**config.mk**
```make
export PLATFORM = ihp-sg13g2
export DESIGN_NAME = button_debounce
export DESIGN_NICKNAME = d
export VERILOG_FILES = /design/src/rtl/button_debounce.sv
export SDC_FILE = /design/constraint.sdc
export NUM_CORES = 1
export LEC_CHECK = 0
export BUFFER_PORTS_ARGS = -buffer_cell sg13g2_buf_2
export CORE_MARGIN = 20
export CORE_UTILIZATION = 61
export CTS_BUF_LIST = sg13g2_buf_4 sg13g2_buf_8
export CTS_CLUSTER_DIAMETER = 30
export DETAILED_ROUTE_END_ITERATION = 8
export PLACE_DENSITY = 0.83
export SLEW_MARGIN = 20
export SYNTH_ARGS = -nofsm -noshare
export SYNTH_HDL_FRONTEND = slang
export SYNTH_SLANG_ARGS = --single-unit
```
**constraint.sdc**
```tcl
create_clock -name clk -period 1.97 [get_ports clk]
set_clock_uncertainty 0.05 [all_clocks]
set_input_delay 0.197 -clock clk [delete_from_list [all_inputs] [get_ports clk]]
set_output_delay 0.197 -clock clk [all_outputs]
set_load 0.05 [all_outputs]
```
**src/rtl/button_debounce.sv**
```systemverilog
// Button/switch conditioner: two-flop synchroniser, stable-count debounce FSM,
// registered level plus one-cycle rise/fall pulses, and a wrapping press counter.
module button_debounce #(
  parameter int STABLE_CYCLES = 4,
  parameter int CNT_WIDTH     = 20,
  parameter int PCNT_WIDTH    = 8
) (
  input  logic                  clk,
  input  logic                  reset,
  input  logic                  in,
  output logic                  out,
  output logic                  rise,
  output logic                  fall,
  output logic [PCNT_WIDTH-1:0] press_count
);

  typedef enum logic [1:0] {
    IDLE_LOW,
    WAIT_HIGH,
    IDLE_HIGH,
    WAIT_LOW
  } state_t;

  localparam logic [CNT_WIDTH-1:0] CNT_LAST = CNT_WIDTH'(STABLE_CYCLES - 1);

  logic                  sync1_q, sync1_d;
  logic                  sync2_q, sync2_d;
  state_t                state_q, state_d;
  logic [CNT_WIDTH-1:0]  cnt_q, cnt_d;
  logic                  out_q, out_d;
  logic                  rise_q, rise_d;
  logic                  fall_q, fall_d;
  logic [PCNT_WIDTH-1:0] pcnt_q, pcnt_d;

  // Synchroniser chain: only sync2 is ever looked at by the FSM.
  always_comb begin
    sync1_d = in;
    sync2_d = sync1_q;
  end

  // Debounce next-state, counter, level and pulse decode.
  always_comb begin
    state_d = state_q;
    cnt_d   = cnt_q;
    out_d   = out_q;
    rise_d  = 1'b0;
    fall_d  = 1'b0;
    pcnt_d  = pcnt_q;
    case (state_q)
      IDLE_LOW: begin
        if (sync2_q) begin
          state_d = WAIT_HIGH;
          cnt_d   = '0;
        end
      end
      WAIT_HIGH: begin
        if (!sync2_q) begin
          state_d = IDLE_LOW;
        end else if (cnt_q == CNT_LAST) begin
          state_d = IDLE_HIGH;
          out_d   = 1'b1;
          rise_d  = 1'b1;
          pcnt_d  = pcnt_q + PCNT_WIDTH'(1);
        end else begin
          cnt_d = cnt_q + CNT_WIDTH'(1);
        end
      end
      IDLE_HIGH: begin
        if (!sync2_q) begin
          state_d = WAIT_LOW;
          cnt_d   = '0;
        end
      end
      WAIT_LOW: begin
        if (sync2_q) begin
          state_d = IDLE_HIGH;
        end else if (cnt_q == CNT_LAST) begin
          state_d = IDLE_LOW;
          out_d   = 1'b0;
          fall_d  = 1'b1;
        end else begin
          cnt_d = cnt_q + CNT_WIDTH'(1);
        end
      end
      default: begin
        state_d = IDLE_LOW;
        cnt_d   = '0;
        out_d   = 1'b0;
      end
    endcase
  end

  // State register with synchronous reset taking priority over everything.
  always_ff @(posedge clk) begin
    if (reset) begin
      sync1_q <= 1'b0;
      sync2_q <= 1'b0;
      state_q <= IDLE_LOW;
      cnt_q   <= '0;
      out_q   <= 1'b0;
      rise_q  <= 1'b0;
      fall_q  <= 1'b0;
      pcnt_q  <= '0;
    end else begin
      sync1_q <= sync1_d;
      sync2_q <= sync2_d;
      state_q <= state_d;
      cnt_q   <= cnt_d;
      out_q   <= out_d;
      rise_q  <= rise_d;
      fall_q  <= fall_d;
      pcnt_q  <= pcnt_d;
    end
  end

  assign out         = out_q;
  assign rise        = rise_q;
  assign fall        = fall_q;
  assign press_count = pcnt_q;

endmodule

```
; ---- After elaboration in Yosys (flattened, before gate mapping)
; Index checks and enable logic that the tools add are counted.
[word_totals]
inputBits = 3
register_bits = 35
elab_cells = 52
[classes]
n_eq_ne = 12
add_sub_neg = 2
reduce_logical = 8
bitwise_logic = 3
n_mux = 19
[ops]
columns = op, n
row1 = 20-bit 2-to-1 mux, 5
row2 = 20-bit one-hot mux with 4 select lines, 1
row3 = 20-bit by 1-bit adder with 20-bit output (second input constant), 1
row4 = 20-bit by 2-bit equality test with 1-bit output (second input constant), 1
row5 = 2-bit 2-to-1 mux, 6
row6 = 2-bit != test (second input constant), 6
row7 = 8-bit by 1-bit adder with 8-bit output (second input constant), 1
row8 = 2-bit one-hot mux with 4 select lines, 1
row9 = 4-bit AND reduction, 2
row10 = 3-bit != test (second input constant), 2
row11 = 3-bit OR reduction, 2
row12 = 1-bit 2-to-1 mux, 5
row13 = 5-bit AND reduction, 1
row14 = 2-bit equality test (second input constant), 2
row15 = 1-bit inverter, 3
row16 = 3-bit AND reduction, 1
row17 = 2-bit by 1-bit equality test with 1-bit output (second input constant), 1
row18 = 2-bit zero test, 1
row19 = 1-bit one-hot mux with 2 select lines, 1
row20 = 2-bit nonzero test, 1

; ---- Longest topological paths before layout
; Gate-level depths: netlist (run 1).
[logic_depth]
depth_word = 4
depth_mapped = 6

; ---- Worst setup path after synthesis (run 1)
; OpenSTA, ideal clock, no wires.
[synth_path]
path_kind = reg2reg
start = register cnt_q[7]
end = register cnt_q[16]
path_stages_with_launch = 7
setup_time_ps = 126
slack_ps = 566
arrival_ps = 1227
required_ps = 1794
path_cell_list = dfrbpq_1 -> or4_1 -> nor4_2 -> a21o_1 -> buf_2 -> mux2_1 -> a21oi_1
[synth_between]
elab_chain_cells = 4
elab_cells_between_ends = 6
classes_between = add/sub (1) / eq/ne (1) / mux (4)
[synth_rtl]
columns = element, line_no
row1 = start: declaration, 29  ; logic [CNT_WIDTH-1:0] cnt_q, cnt_d;
row2 = start signal: assignment, 108  ; cnt_q <= cnt_d;
row3 = 20-bit by 1-bit adder with 20-bit output / 20-bit by 2-bit equality test with 1-bit output (equally long branches), --
row4 = 20-bit 2-to-1 mux (*), "59, 77"
row5 = 20-bit 2-to-1 mux (on tied branches), "75, 57"
row6 = 20-bit one-hot mux with 4 select lines (*), 49  ; case (state_q)
; Every way passes the cells marked *; elsewhere a longest branch is shown, timed or not. The select of a mux whose other input is x is not followed.
; A chain may end at the register's enable or synchronous reset.

; ---- Worst setup path in the final report (run 1)
[layout_path]
start = register cnt_q[3]
end = register pcnt_q[6] (netlist: press_count[6])
[layout_between]
elab_chain_cells = 2
[layout_rtl]
columns = element, line_no
row1 = 20-bit by 2-bit equality test with 1-bit output, 59  ; end else if (cnt_q == CNT_LAST) begin
row2 = 3-bit AND reduction (no source line), --
row3 = end signal: assignment, 112  ; pcnt_q <= pcnt_d;
row4 = end: declaration, 33  ; logic [PCNT_WIDTH-1:0] pcnt_q, pcnt_d;
; No other way between the ends.

==> results.toml, run 1 <==
[timing]
setup_tns_ns = 0
fmax_mhz = 630
slew_headroom = 0.820
hold_viol = 0
finalMaxSlewViolations = 0
rsz0062_at_grt = "false"
setup_viol = 0
fin_crit_sh = 0.806
tightest_slew_ns = 0.452
drv_fanout = 0
fin_crit_ns = 1.59

[floorplan]
start_util = 0.670
die_y_um = 114
rows = 18
die_x_um = 114
die_area_um2 = 13000
core_um2 = 5000
nWellTaps = 0
num_io_pins = 14

[clocking]
htree_num_levels = 3
path_clk_slew_ns = 0.04
clock-root-buffer = "buf_4"
cts_sinks = 35
postCtsResizedCells = 0
insertion_delay_ns = 0.22
tritoncts = "built"
postCtsSetupRepairBufs = 0
cts_buffers = 9
ctsHoldBuffers = 0
clockBufferDepth = 2

[layout]
post-route-util = 0.778
drive_above_1_share = 0.0923
n_fill_cell = 223
diodes = 0
stdcell_count = 260
area_growth_pct = 16.2
fin_area_um2 = 3890
nets = 260

[setup_path]
crit_type = "reg -> reg"
path_max_fanout = 8
critical_path.startpoint_type = "flip-flop"
timing.critical_path.to_type = "flip-flop"
arrival_ns = 1.63
crit_slowest_cell = "nand4_1"
path_cells = "or4_1 -> nor4_2 -> buf_1 -> nand4_1 -> or3_1 -> a21oi_1"
cp.required_ns = 2.01
max_stage_delay_ns = 0.31

[synth]
synth_cells = 196
synth_common_cells = "dfrbpq_1 (35), nor2_1 (26), a21oi_1 (12), nand2_1 (12), nand4_1 (11)"
syn_area_um2 = 3350
synth_cell_types = 28
netlist.top_cell.by_area = "dfrbpq_1"
yosysMostFrequentCell = "dfrbpq_1"
synth-seq-cells = 35
synthTopCellsByArea = "dfrbpq_1 (51%), nor2_1 (5.6%), mux2_1 (4.3%), xor2_1 (4.3%), nand4_1 (3.6%)"
yosys.area.top_type_share = 0.513
ys_seq_area_frac = 0.513
syn_avg_cell_area_um2 = 17.1
synth_ff_type = "dfrbpq_1"
synth-warning-count = 1

[pwr]
max-vdd-ir-drop_v = 0.00366
p_sw_w = 0.000190
power_density_nw_per_um2 = 344
clkPwrFrac = 0.250
switching_share = 0.142
seqPwrFrac = 0.723
pwr-share-comb = 0.027
power.leakage_nw = 84.6
power.total_w = 0.00134
p_int_w = 0.00115

[detailed_routing]
vias = 1529
wl_um = 5510
drt_iter0_drc = 128
final_antenna_net_count = 0
vias_per_cell = 5.88
drc = 0
post_drt_wl_per_cell_um = 21.2
dr.pass1.iters = 4

[job]
cap_viol_max_count = 0

[global_route]
grt_pass1_wl_um = 9160
antenna_found_initial = 0
use_metal3 = 0.0860
grt.overflow.total = 0
track_usage = 0.0641
grt_max_degree = 9
metal4_usage = 0.00113
use_metal2 = 0.182
grt_pass1_vias = 1498
busiest_layer = "Metal2"

[place]
gp_congestion = 0.453
place_area_um2 = 3730
dp.cells = 246
port_buffers = 13
dp_hpwl_um = 4280

[status]
status = "finished, final reports clean"

[min_path]
hold_class = "in -> reg"
==> power groups by stage <==
stage                     Sequential [W]  Combinational (W)  Clock, W
after CTS                       0.000966          0.0000352  0.000343
after floorplan                 0.000980          0.0000234         0
after global routing            0.000966          0.0000416  0.000372
final                           0.000967          0.0000364  0.000335
after detailed placement        0.000978          0.0000352         0
after global placement          0.000978          0.0000342         0
==> per-stage QoR <==
step	worst slack, ns	hold slack (ns)
after floorplan	0.566	0.196
after global placement	0.467	0.201
final	0.383	0.0792
after global routing	0.233	0.0654
after CTS	0.384	0.0775
after detailed placement	0.403	0.209
==> worst paths after layout <==
check	from	endpoint	slack, ns	cells after the start
worst max-delay path	cnt_q[3]$_SDFFE_PP0P_	press_count[6]$_SDFFE_PP0P_	0.38	6
worst min-delay path	reset	sync2_q$_SDFF_PP0_	0.08	2
worst max register to register	cnt_q[3]$_SDFFE_PP0P_	press_count[6]$_SDFFE_PP0P_	0.38	6
worst min register to register	sync1_q$_SDFF_PP0_	sync2_q$_SDFF_PP0_	0.22	1
==> final cells by class <==
type / instances / area (µm²) / share of cell area
tie: 35 / 254 / 0.0653
inverter: 10 / 54.4 / 0.0140
multi-input combinational: 143 / 1520 / 0.390
clock buffer: 9 / 131 / 0.0336
timing repair buffer: 23 / 191 / 0.0490
clock inverter: 5 / 27.2 / 0.00700
sequential: 35 / 1710 / 0.441
==> sequential cells by signal, indices dropped and copies added, names as in the netlist <==
| register | flops |
|---|---|
| cnt_q | 20 |
| fall | 1 |
| out | 1 |
| press_count | 8 |
| rise | 1 |
| state_q | 2 |
| sync1_q | 1 |
| sync2_q | 1 |
==> routing by layer <==
| layer | part of all wire | up-vias | wire length (µm) |
|---|---|---|---|
| Metal2 | 0.54 | 656 | 3000 |
| Metal3 | 0.39 | 59 | 2170 |
| Metal5 | 0 | - | 0 |
| Metal1 | - | 814 | - |
| Metal4 | 0.061 | 0 | 338 |
==> worst max-delay path, delay by kind of cell (launching register included) <==
| family | cells | cell delay [ns] |
|---|---|---|
| compound gates | 1 | 0.07 |
| buf+inv | 1 | 0.19 |
| flops | 1 | 0.26 |
| simple gates | 4 | 0.89 |
==> cells in the final DEF, fill, tap and decap left out, types with 4 or more instances in the layout <==
| master | Yosys | final |
|---|---|---|
| inv_1 | 10 | 15 |
| nand3_1 | 10 | 10 |
| nor3_1 | 4 | 4 |
| buf_2 | 1 | 13 |
| and3_1 | 4 | 4 |
| buf_4 | 0 | 9 |
| a21oi_1 | 12 | 12 |
| tiehi | 1 | 35 |
| xor2_1 | 10 | 10 |
| or4_1 | 5 | 5 |
| o21ai_1 | 5 | 5 |
| nand2_1 | 12 | 12 |
| nand4_1 | 11 | 11 |
| and2_1 | 6 | 6 |
| nor4_1 | 5 | 5 |
| buf_1 | 6 | 10 |
| xnor2_1 | 4 | 4 |
| a22oi_1 | 7 | 7 |
| nor2_1 | 26 | 26 |
| dfrbpq_1 | 35 | 35 |
| mux2_1 | 8 | 8 |
==> logic make-up after synthesis <==
family,Yosys count,synth area share
AND/OR/NAND/NOR,94,0.268
flip-flops,35,0.513
AO/OA/AOI/OAI,27,0.0807
buffers and inverters,17,0.0320
XOR/XNOR,14,0.0607
multiplexers,8,0.0434
other,1,0.00217
Power figures use the tool's default switching activity.
==> run 2, diff against run 1 <==
--- a/config.mk
+++ b/config.mk
@@ -5,13 +5,14 @@
 export SDC_FILE = /design/constraint.sdc
 export NUM_CORES = 1
 export LEC_CHECK = 0
+export ABC_AREA = 1
 export BUFFER_PORTS_ARGS = -buffer_cell sg13g2_buf_2
 export CORE_MARGIN = 20
-export CORE_UTILIZATION = 61
+export CORE_UTILIZATION = 55
 export CTS_BUF_LIST = sg13g2_buf_4 sg13g2_buf_8
 export CTS_CLUSTER_DIAMETER = 30
 export DETAILED_ROUTE_END_ITERATION = 8
-export PLACE_DENSITY = 0.83
+export PLACE_DENSITY = 0.79
 export SLEW_MARGIN = 20
 export SYNTH_ARGS = -nofsm -noshare
 export SYNTH_HDL_FRONTEND = slang
==> constraint.sdc (replaced) <==
create_clock -name clk -period 1.3 [get_ports clk]
set_clock_uncertainty 0.05 [all_clocks]
set_input_delay 0.13 -clock clk [delete_from_list [all_inputs] [get_ports clk]]
set_output_delay 0.13 -clock clk [all_outputs]
set_load 0.05 [all_outputs]
==> run 2 against run 1 <==
Compared with the run above: sequential share of layout area down 2.6 points; clock-buffer cell count unchanged; synthesized cell count up 16%; first-iteration DRC count down 17%; die area up 7.7%; maximum frequency up 27%; via count up 11%; global-route usage down 0.63 points; flip-flop and latch count unchanged; highest routed layer unchanged; clock power up 56%; power up 52%; largest power group unchanged; design area up 7.6%.
==> results.toml, run 2 <==
[global_route]
grt_pass1_vias = 1672
track_usage = 0.0578
grt_max_degree = 9
grt_pass1_wl_um = 9150
grt.overflow.total = 0
antenna_found_initial = 0

[clocking]
clock-root-buffer = "buf_4"
cts_sinks = 35
path_clk_slew_ns = 0.04
cts_buffers = 9
clockBufferDepth = 2
insertion_delay_ns = 0.22
htree_num_levels = 3
tritoncts = "built"

[timing]
hold_viol = 0
fin_crit_sh = 0.963
tightest_slew_ns = 0.182
rsz0062_at_grt = "true"
setup_viol = 0
fin_hold_ws_ns = 0.0513
slew_headroom = 0.928
drv_fanout = 0
fmax_mhz = 799
setup_tns_ns = 0
fin_crit_ns = 1.25
finalMaxSlewViolations = 0

[setup_path]
path_max_fanout = 4
arrival_ns = 1.31
r2r_end = "press_count[2]$_SDFFE_PP0P_"
r2r_slack_ns = 0.05
timing.critical_path.to_type = "flip-flop"
crit_slowest_cell = "dfrbpq_1"
path_cells = "nor2_2 -> nand2_1 -> nor2_1 -> nand2_2 -> nor2_2 -> inv_2 -> nor2_2 -> nand4_1 -> buf_2 -> o21ai_1 -> nor2b_1"
reg2reg_from = "cnt_q[14]$_SDFFE_PP0P_"
reg2reg_depth = 11
max_stage_delay_ns = 0.22
cp_common_cell = "nor2_2"
critical_path.startpoint_type = "flip-flop"
crit_type = "reg -> reg"
cp.required_ns = 1.36
critPathLaunch = "cnt_q[14]$_SDFFE_PP0P_"

[floorplan]
core_um2 = 5880
nWellTaps = 0
rows = 20
die_area_um2 = 14000
num_io_pins = 14
die_y_um = 118
start_util = 0.574
die_x_um = 118

[synth]
synthTopCellsByArea = "dfrbpq_1 (51%), nand2_1 (7.3%), nor2_1 (5.2%), a21oi_1 (4.3%), nor3_1 (4.3%)"
syn_area_um2 = 3380
syn_avg_cell_area_um2 = 14.9
netlist.top_cell.by_area = "dfrbpq_1"
synth_cells = 227
synth-warning-count = 1
synth_ff_type = "dfrbpq_1"
yosys.area.top_type_share = 0.508
ys_seq_area_frac = 0.508
synth_cell_types = 26
yosysMostFrequentCell = "dfrbpq_1"
synth_common_cells = "dfrbpq_1 (35), nand2_1 (34), nor2_1 (24), inv_1 (23)"
synth-seq-cells = 35

[layout]
regMostFlops = "cnt_q"
final_cell_mix = "tiehi (35), nand2_1 (30), inv_1 (28)"
largest_reg_flops = 20
drive_above_1_share = 0.233
area_growth_pct = 23.9
diodes = 0
final_common_cell = "tiehi"
nets = 313
n_fill_cell = 299
post-route-util = 0.712

[detailed_routing]
post_drt_wl_per_cell_um = 18.3
vias_per_cell = 5.42
vias = 1698
final_antenna_net_count = 0
drt_iter0_drc = 106
drc = 0
dr.pass1.iters = 4
wl_um = 5740

[status]
status = "finished, final reports clean"

[min_path]
hold_class = "in -> reg"
hold_start = "reset"
whs_endpoint = "fall$_SDFF_PP0_"
min_path_cells = 2

[job]
cap_viol_max_count = 0

[place]
dp_hpwl_um = 4220
port_buffers = 13
gp_congestion = 0.481

[pwr]
power.leakage_nw = 123
power.total_w = 0.00203
power_density_nw_per_um2 = 485
max-vdd-ir-drop_v = 0.00359
-- run 2: what timing repair did --
action / in CTS / in global routing
setup buffers: 0 / 12
hold buffers: 0 / 1
resized for setup: 0 / 26
endpoints found under the hold margin: 0 / 1
setup endpoints to repair: 0 / 26
-- run 2: through the flow --
step | area [µm²] | std cells | setup slack [ns]
floorplan | 3620 | 261 | 0.0484
global placement | 3840 | 286 | 0.0276
detailed placement | 3840 | 286 | 0.0121
CTS | 4000 | 300 | 0.00466
global route | 4180 | 313 | -0.0585
finish | 4180 | 313 | 0.0487
-- run 2: worst max-delay path by stage --
| stage | end | slack [ns] | depth (start not counted) |
|---|---|---|---|
| finish | press_count[2]$_SDFFE_PP0P_ | 0.05 | 11 |
| global route | press_count[2]$_SDFFE_PP0P_ | -0.06 | 11 |
| CTS | press_count[2]$_SDFFE_PP0P_ | 0.005 | 10 |
| detailed placement | press_count[2]$_SDFFE_PP0P_ | 0.01 | 10 |
| global placement | cnt_q[7]$_SDFFE_PP0P_ | 0.03 | 10 |
| floorplan | press_count[7]$_SDFFE_PP0P_ | 0.05 | 8 |
-- run 2: critical path: cells and delay by family (launching register included) --
family	cells	cell delay, ns
flip-flops	1	0.22
AND/OR/NAND/NOR	8	0.60
AO/OA/AOI/OAI	1	0.09
buffers and inverters	2	0.19
-- run 2: cell type report --
cell class                 instances  area (µm²)  share of cell area
sequential                        35        1740               0.415
multi-input combinational        159        1520               0.362
timing repair buffer              41         352              0.0841
tie                               35         254              0.0607
inverter                          29         169              0.0403
clock buffer                       9         131              0.0312
clock inverter                     5        27.2             0.00650
-- run 2: logic make-up (layout without fill, tap and decap cells) --
logic type | Yosys count | after routing | share of synthesized area
xor+xnor | 6 | 6 | 0.0258
other cells | 1 | 35 | 0.00215
buf+inv | 32 | 84 | 0.0586
flops | 35 | 35 | 0.508
simple gates | 127 | 127 | 0.333
compound gates | 26 | 26 | 0.0725
-- run 2: report_power, final --
group	switching (W)	total, W	internal (W)
clock network	0.000258	0.000523	0.000265
registers	0.00000122	0.00146	0.00146
logic	0.0000348	0.0000463	0.0000115
-- run 2: layer usage --
metal / track usage / wire, µm / up-vias
Metal3: 0.0888 / 2410 / 52
Metal2: 0.149 / 3080 / 740
Metal1: - / - / 906
Metal5: 0 / 0 / -
Metal4: 0.00137 / 248 / 0
==> run 3, diff against run 2 <==
--- a/config.mk
+++ b/config.mk
@@ -5,7 +5,6 @@
 export SDC_FILE = /design/constraint.sdc
 export NUM_CORES = 1
 export LEC_CHECK = 0
-export ABC_AREA = 1
 export BUFFER_PORTS_ARGS = -buffer_cell sg13g2_buf_2
 export CORE_MARGIN = 20
 export CORE_UTILIZATION = 55
==> constraint.sdc (replaced) <==
create_clock -name clk -period 1.3 [get_ports clk]
set_clock_uncertainty 0.05 [all_clocks]
set_input_delay 0.13 -clock clk [delete_from_list [all_inputs] [get_ports clk]]
set_output_delay 0.13 -clock clk [all_outputs]
set_load 0.005 [all_outputs]
==> run 3 against run 2 <==
Compared with the run above: the flow now finishes with violations (setup timing); maximum frequency down 8.5%; global-route usage up 0.52 points; combinational power up 29%; routed wire length up 13%; design area up 4.2%; sequential share of layout area down 1.9 points; die area down 0.61%; core utilization up 6.9 points; power up 1.3%; largest cell class unchanged.
==> results.toml, run 3 (synthesis results as in run 1) <==
[status]
status = "complete, but fails checks"
violations = "setup timing"

[timing]
fmax_mhz = 731
hold_viol = 0
finalMaxSlewViolations = 0
slew_headroom = 0.915
rsz0062_at_grt = "true"
drv_fanout = 0
layout_setup_ws_ns = -0.0676
tightest_slew_ns = 0.212
setup_tns_ns = -0.230
fin_hold_ws_ns = 0.0293
fin_crit_sh = 1.05
setup_viol = 8
fin_crit_ns = 1.37

[global_route]
grt.overflow.total = 0
antenna_found_initial = 0
grt_pass1_vias = 1663
grt_pass1_wl_um = 9860
grt_max_degree = 9
track_usage = 0.0630

[setup_path]
cp_num_cells = 7
arrival_ns = 1.42
critPathLaunch = "cnt_q[8]$_SDFFE_PP0P_"
cp.required_ns = 1.35
max_stage_delay_ns = 0.23
reg2reg_depth = 7
cp_common_cell = "buf_2"
path_buf_inv = 2
cp_top_family = "simple AND/OR/NAND/NOR gates"
path_cells = "or4_1 -> nor4_2 -> buf_2 -> nand4_1 -> buf_2 -> or3_1 -> a21oi_1"
reg2reg_from = "cnt_q[8]$_SDFFE_PP0P_"
timing.critical_path.to_type = "flip-flop"
critical_path.startpoint_type = "flip-flop"
crit_type = "reg -> reg"
path_max_fanout = 5
crit_slowest_cell = "or4_1"

[floorplan]
nWellTaps = 0
die_x_um = 118
start_util = 0.599
die_y_um = 118
num_io_pins = 14
rows = 19
core_um2 = 5580
die_area_um2 = 13900

[min_path]
min_path_cells = 2
hold_start = "reset"
hold_class = "in -> reg"

[detailed_routing]
final_antenna_net_count = 0
dr.pass1.iters = 4
vias = 1727
drt_iter0_drc = 97
post_drt_wl_per_cell_um = 21.4
wl_metal3_um = 2560
vias_per_cell = 5.72
routed-wl-metal4_um = 420
drc = 0
metal2Wirelength_um = 3490
wl_um = 6470

[layout]
regMostFlops = "cnt_q"
n_fill_cell = 234
seq_area_um2 = 1730
nets = 300
diodes = 0
final_common_cell = "tiehi"
drive_above_1_share = 0.192
largest_reg_flops = 20
area_growth_pct = 30.3
stdcell_count = 302
multi_input_area_um2 = 1590
final_cell_mix = "tiehi (35), buf_1 (33), dfrbpq_1 (28)"

[clocking]
cts_buffers = 9
htree_num_levels = 3
cts_sinks = 35
path_clk_slew_ns = 0.04
clock-root-buffer = "buf_4"
insertion_delay_ns = 0.22
tritoncts = "built"
clockBufferDepth = 2

[place]
dp_hpwl_um = 4500
port_buffers = 13
dp_slack_ns = -0.0330
gp_congestion = 0.457
dp.cells = 271

[pwr]
power.total_w = 0.00206
power.leakage_nw = 101
power_density_nw_per_um2 = 472
max-vdd-ir-drop_v = 0.00465

[job]
cap_viol_max_count = 0
run 3: cell count changes in the layout (fill, tap and decap cells not counted), sizes merged, moves of 6 or more:
| cell | change |
|---|---|
| inv | -17 |
| nor2 | -9 |
| buf | +22 |
| nand2 | -23 |
| xor2 | +8 |
| nor2b | -6 |
| nor3 | -14 |
| mux2 | +8 |
run 3: path summary, 6_finish.rpt:
path	endpoint	slack [ns]
worst max register to register	press_count[6]$_SDFFE_PP0P_	-0.07
worst min-delay path	cnt_q[0]$_SDFFE_PP0P_	0.03
worst min register to register	sync2_q$_SDFF_PP0_	0.23
worst max-delay path	press_count[6]$_SDFFE_PP0P_	-0.07
run 3: layout make-up:
type,instances,share of cell area
clock inverters,7,0.00874
flip-flops and latches,35,0.396
multi-input cells,143,0.364
tie cells,35,0.0583
clock buffers,9,0.0300
repair buffers,63,0.130
inverters,10,0.0125
run 3: stage by stage:
stage | instance area (µm²) | util
2_1_floorplan | 3610 | -
3_3_place_gp | 3920 | 0.702
3_5_place_dp | 3920 | 0.702
4_1_cts | 4150 | 0.744
5_1_grt | 4360 | 0.780
6_report | 4360 | 0.780
run 3: power breakdown:
group	switching (W)	internal, W
clock	0.000261	0.000270
combinational	0.0000405	0.0000193
sequential	0.00000302	0.00146
total	0.000304	0.00175
run 3: worst register-to-register path, stage by stage (launching register included):
cell and delay (ns):
dfrbpq_2 0.19, or4_1 0.23, nor4_2 0.20, buf_2 0.14, nand4_1 0.10, buf_2 0.13, or3_1 0.14, a21oi_1 0.07
run 3: timing repair:
item / 4_1_cts / 5_1_grt
endpoints found under the hold margin: 1 / 0
setup endpoints to repair: 12 / 30
pin swaps: 4 / 16
resized for setup: 8 / 22
setup buffers: 3 / 11
hold buffers: 1 / 0
run 3: per-layer routing:
| metal | vias to the layer above | track usage |
|---|---|---|
| Metal1 | 895 | - |
| Metal2 | 751 | 0.167 |
| Metal3 | 79 | 0.0940 |
| Metal4 | 2 | 0 |
| Metal5 | - | 0 |
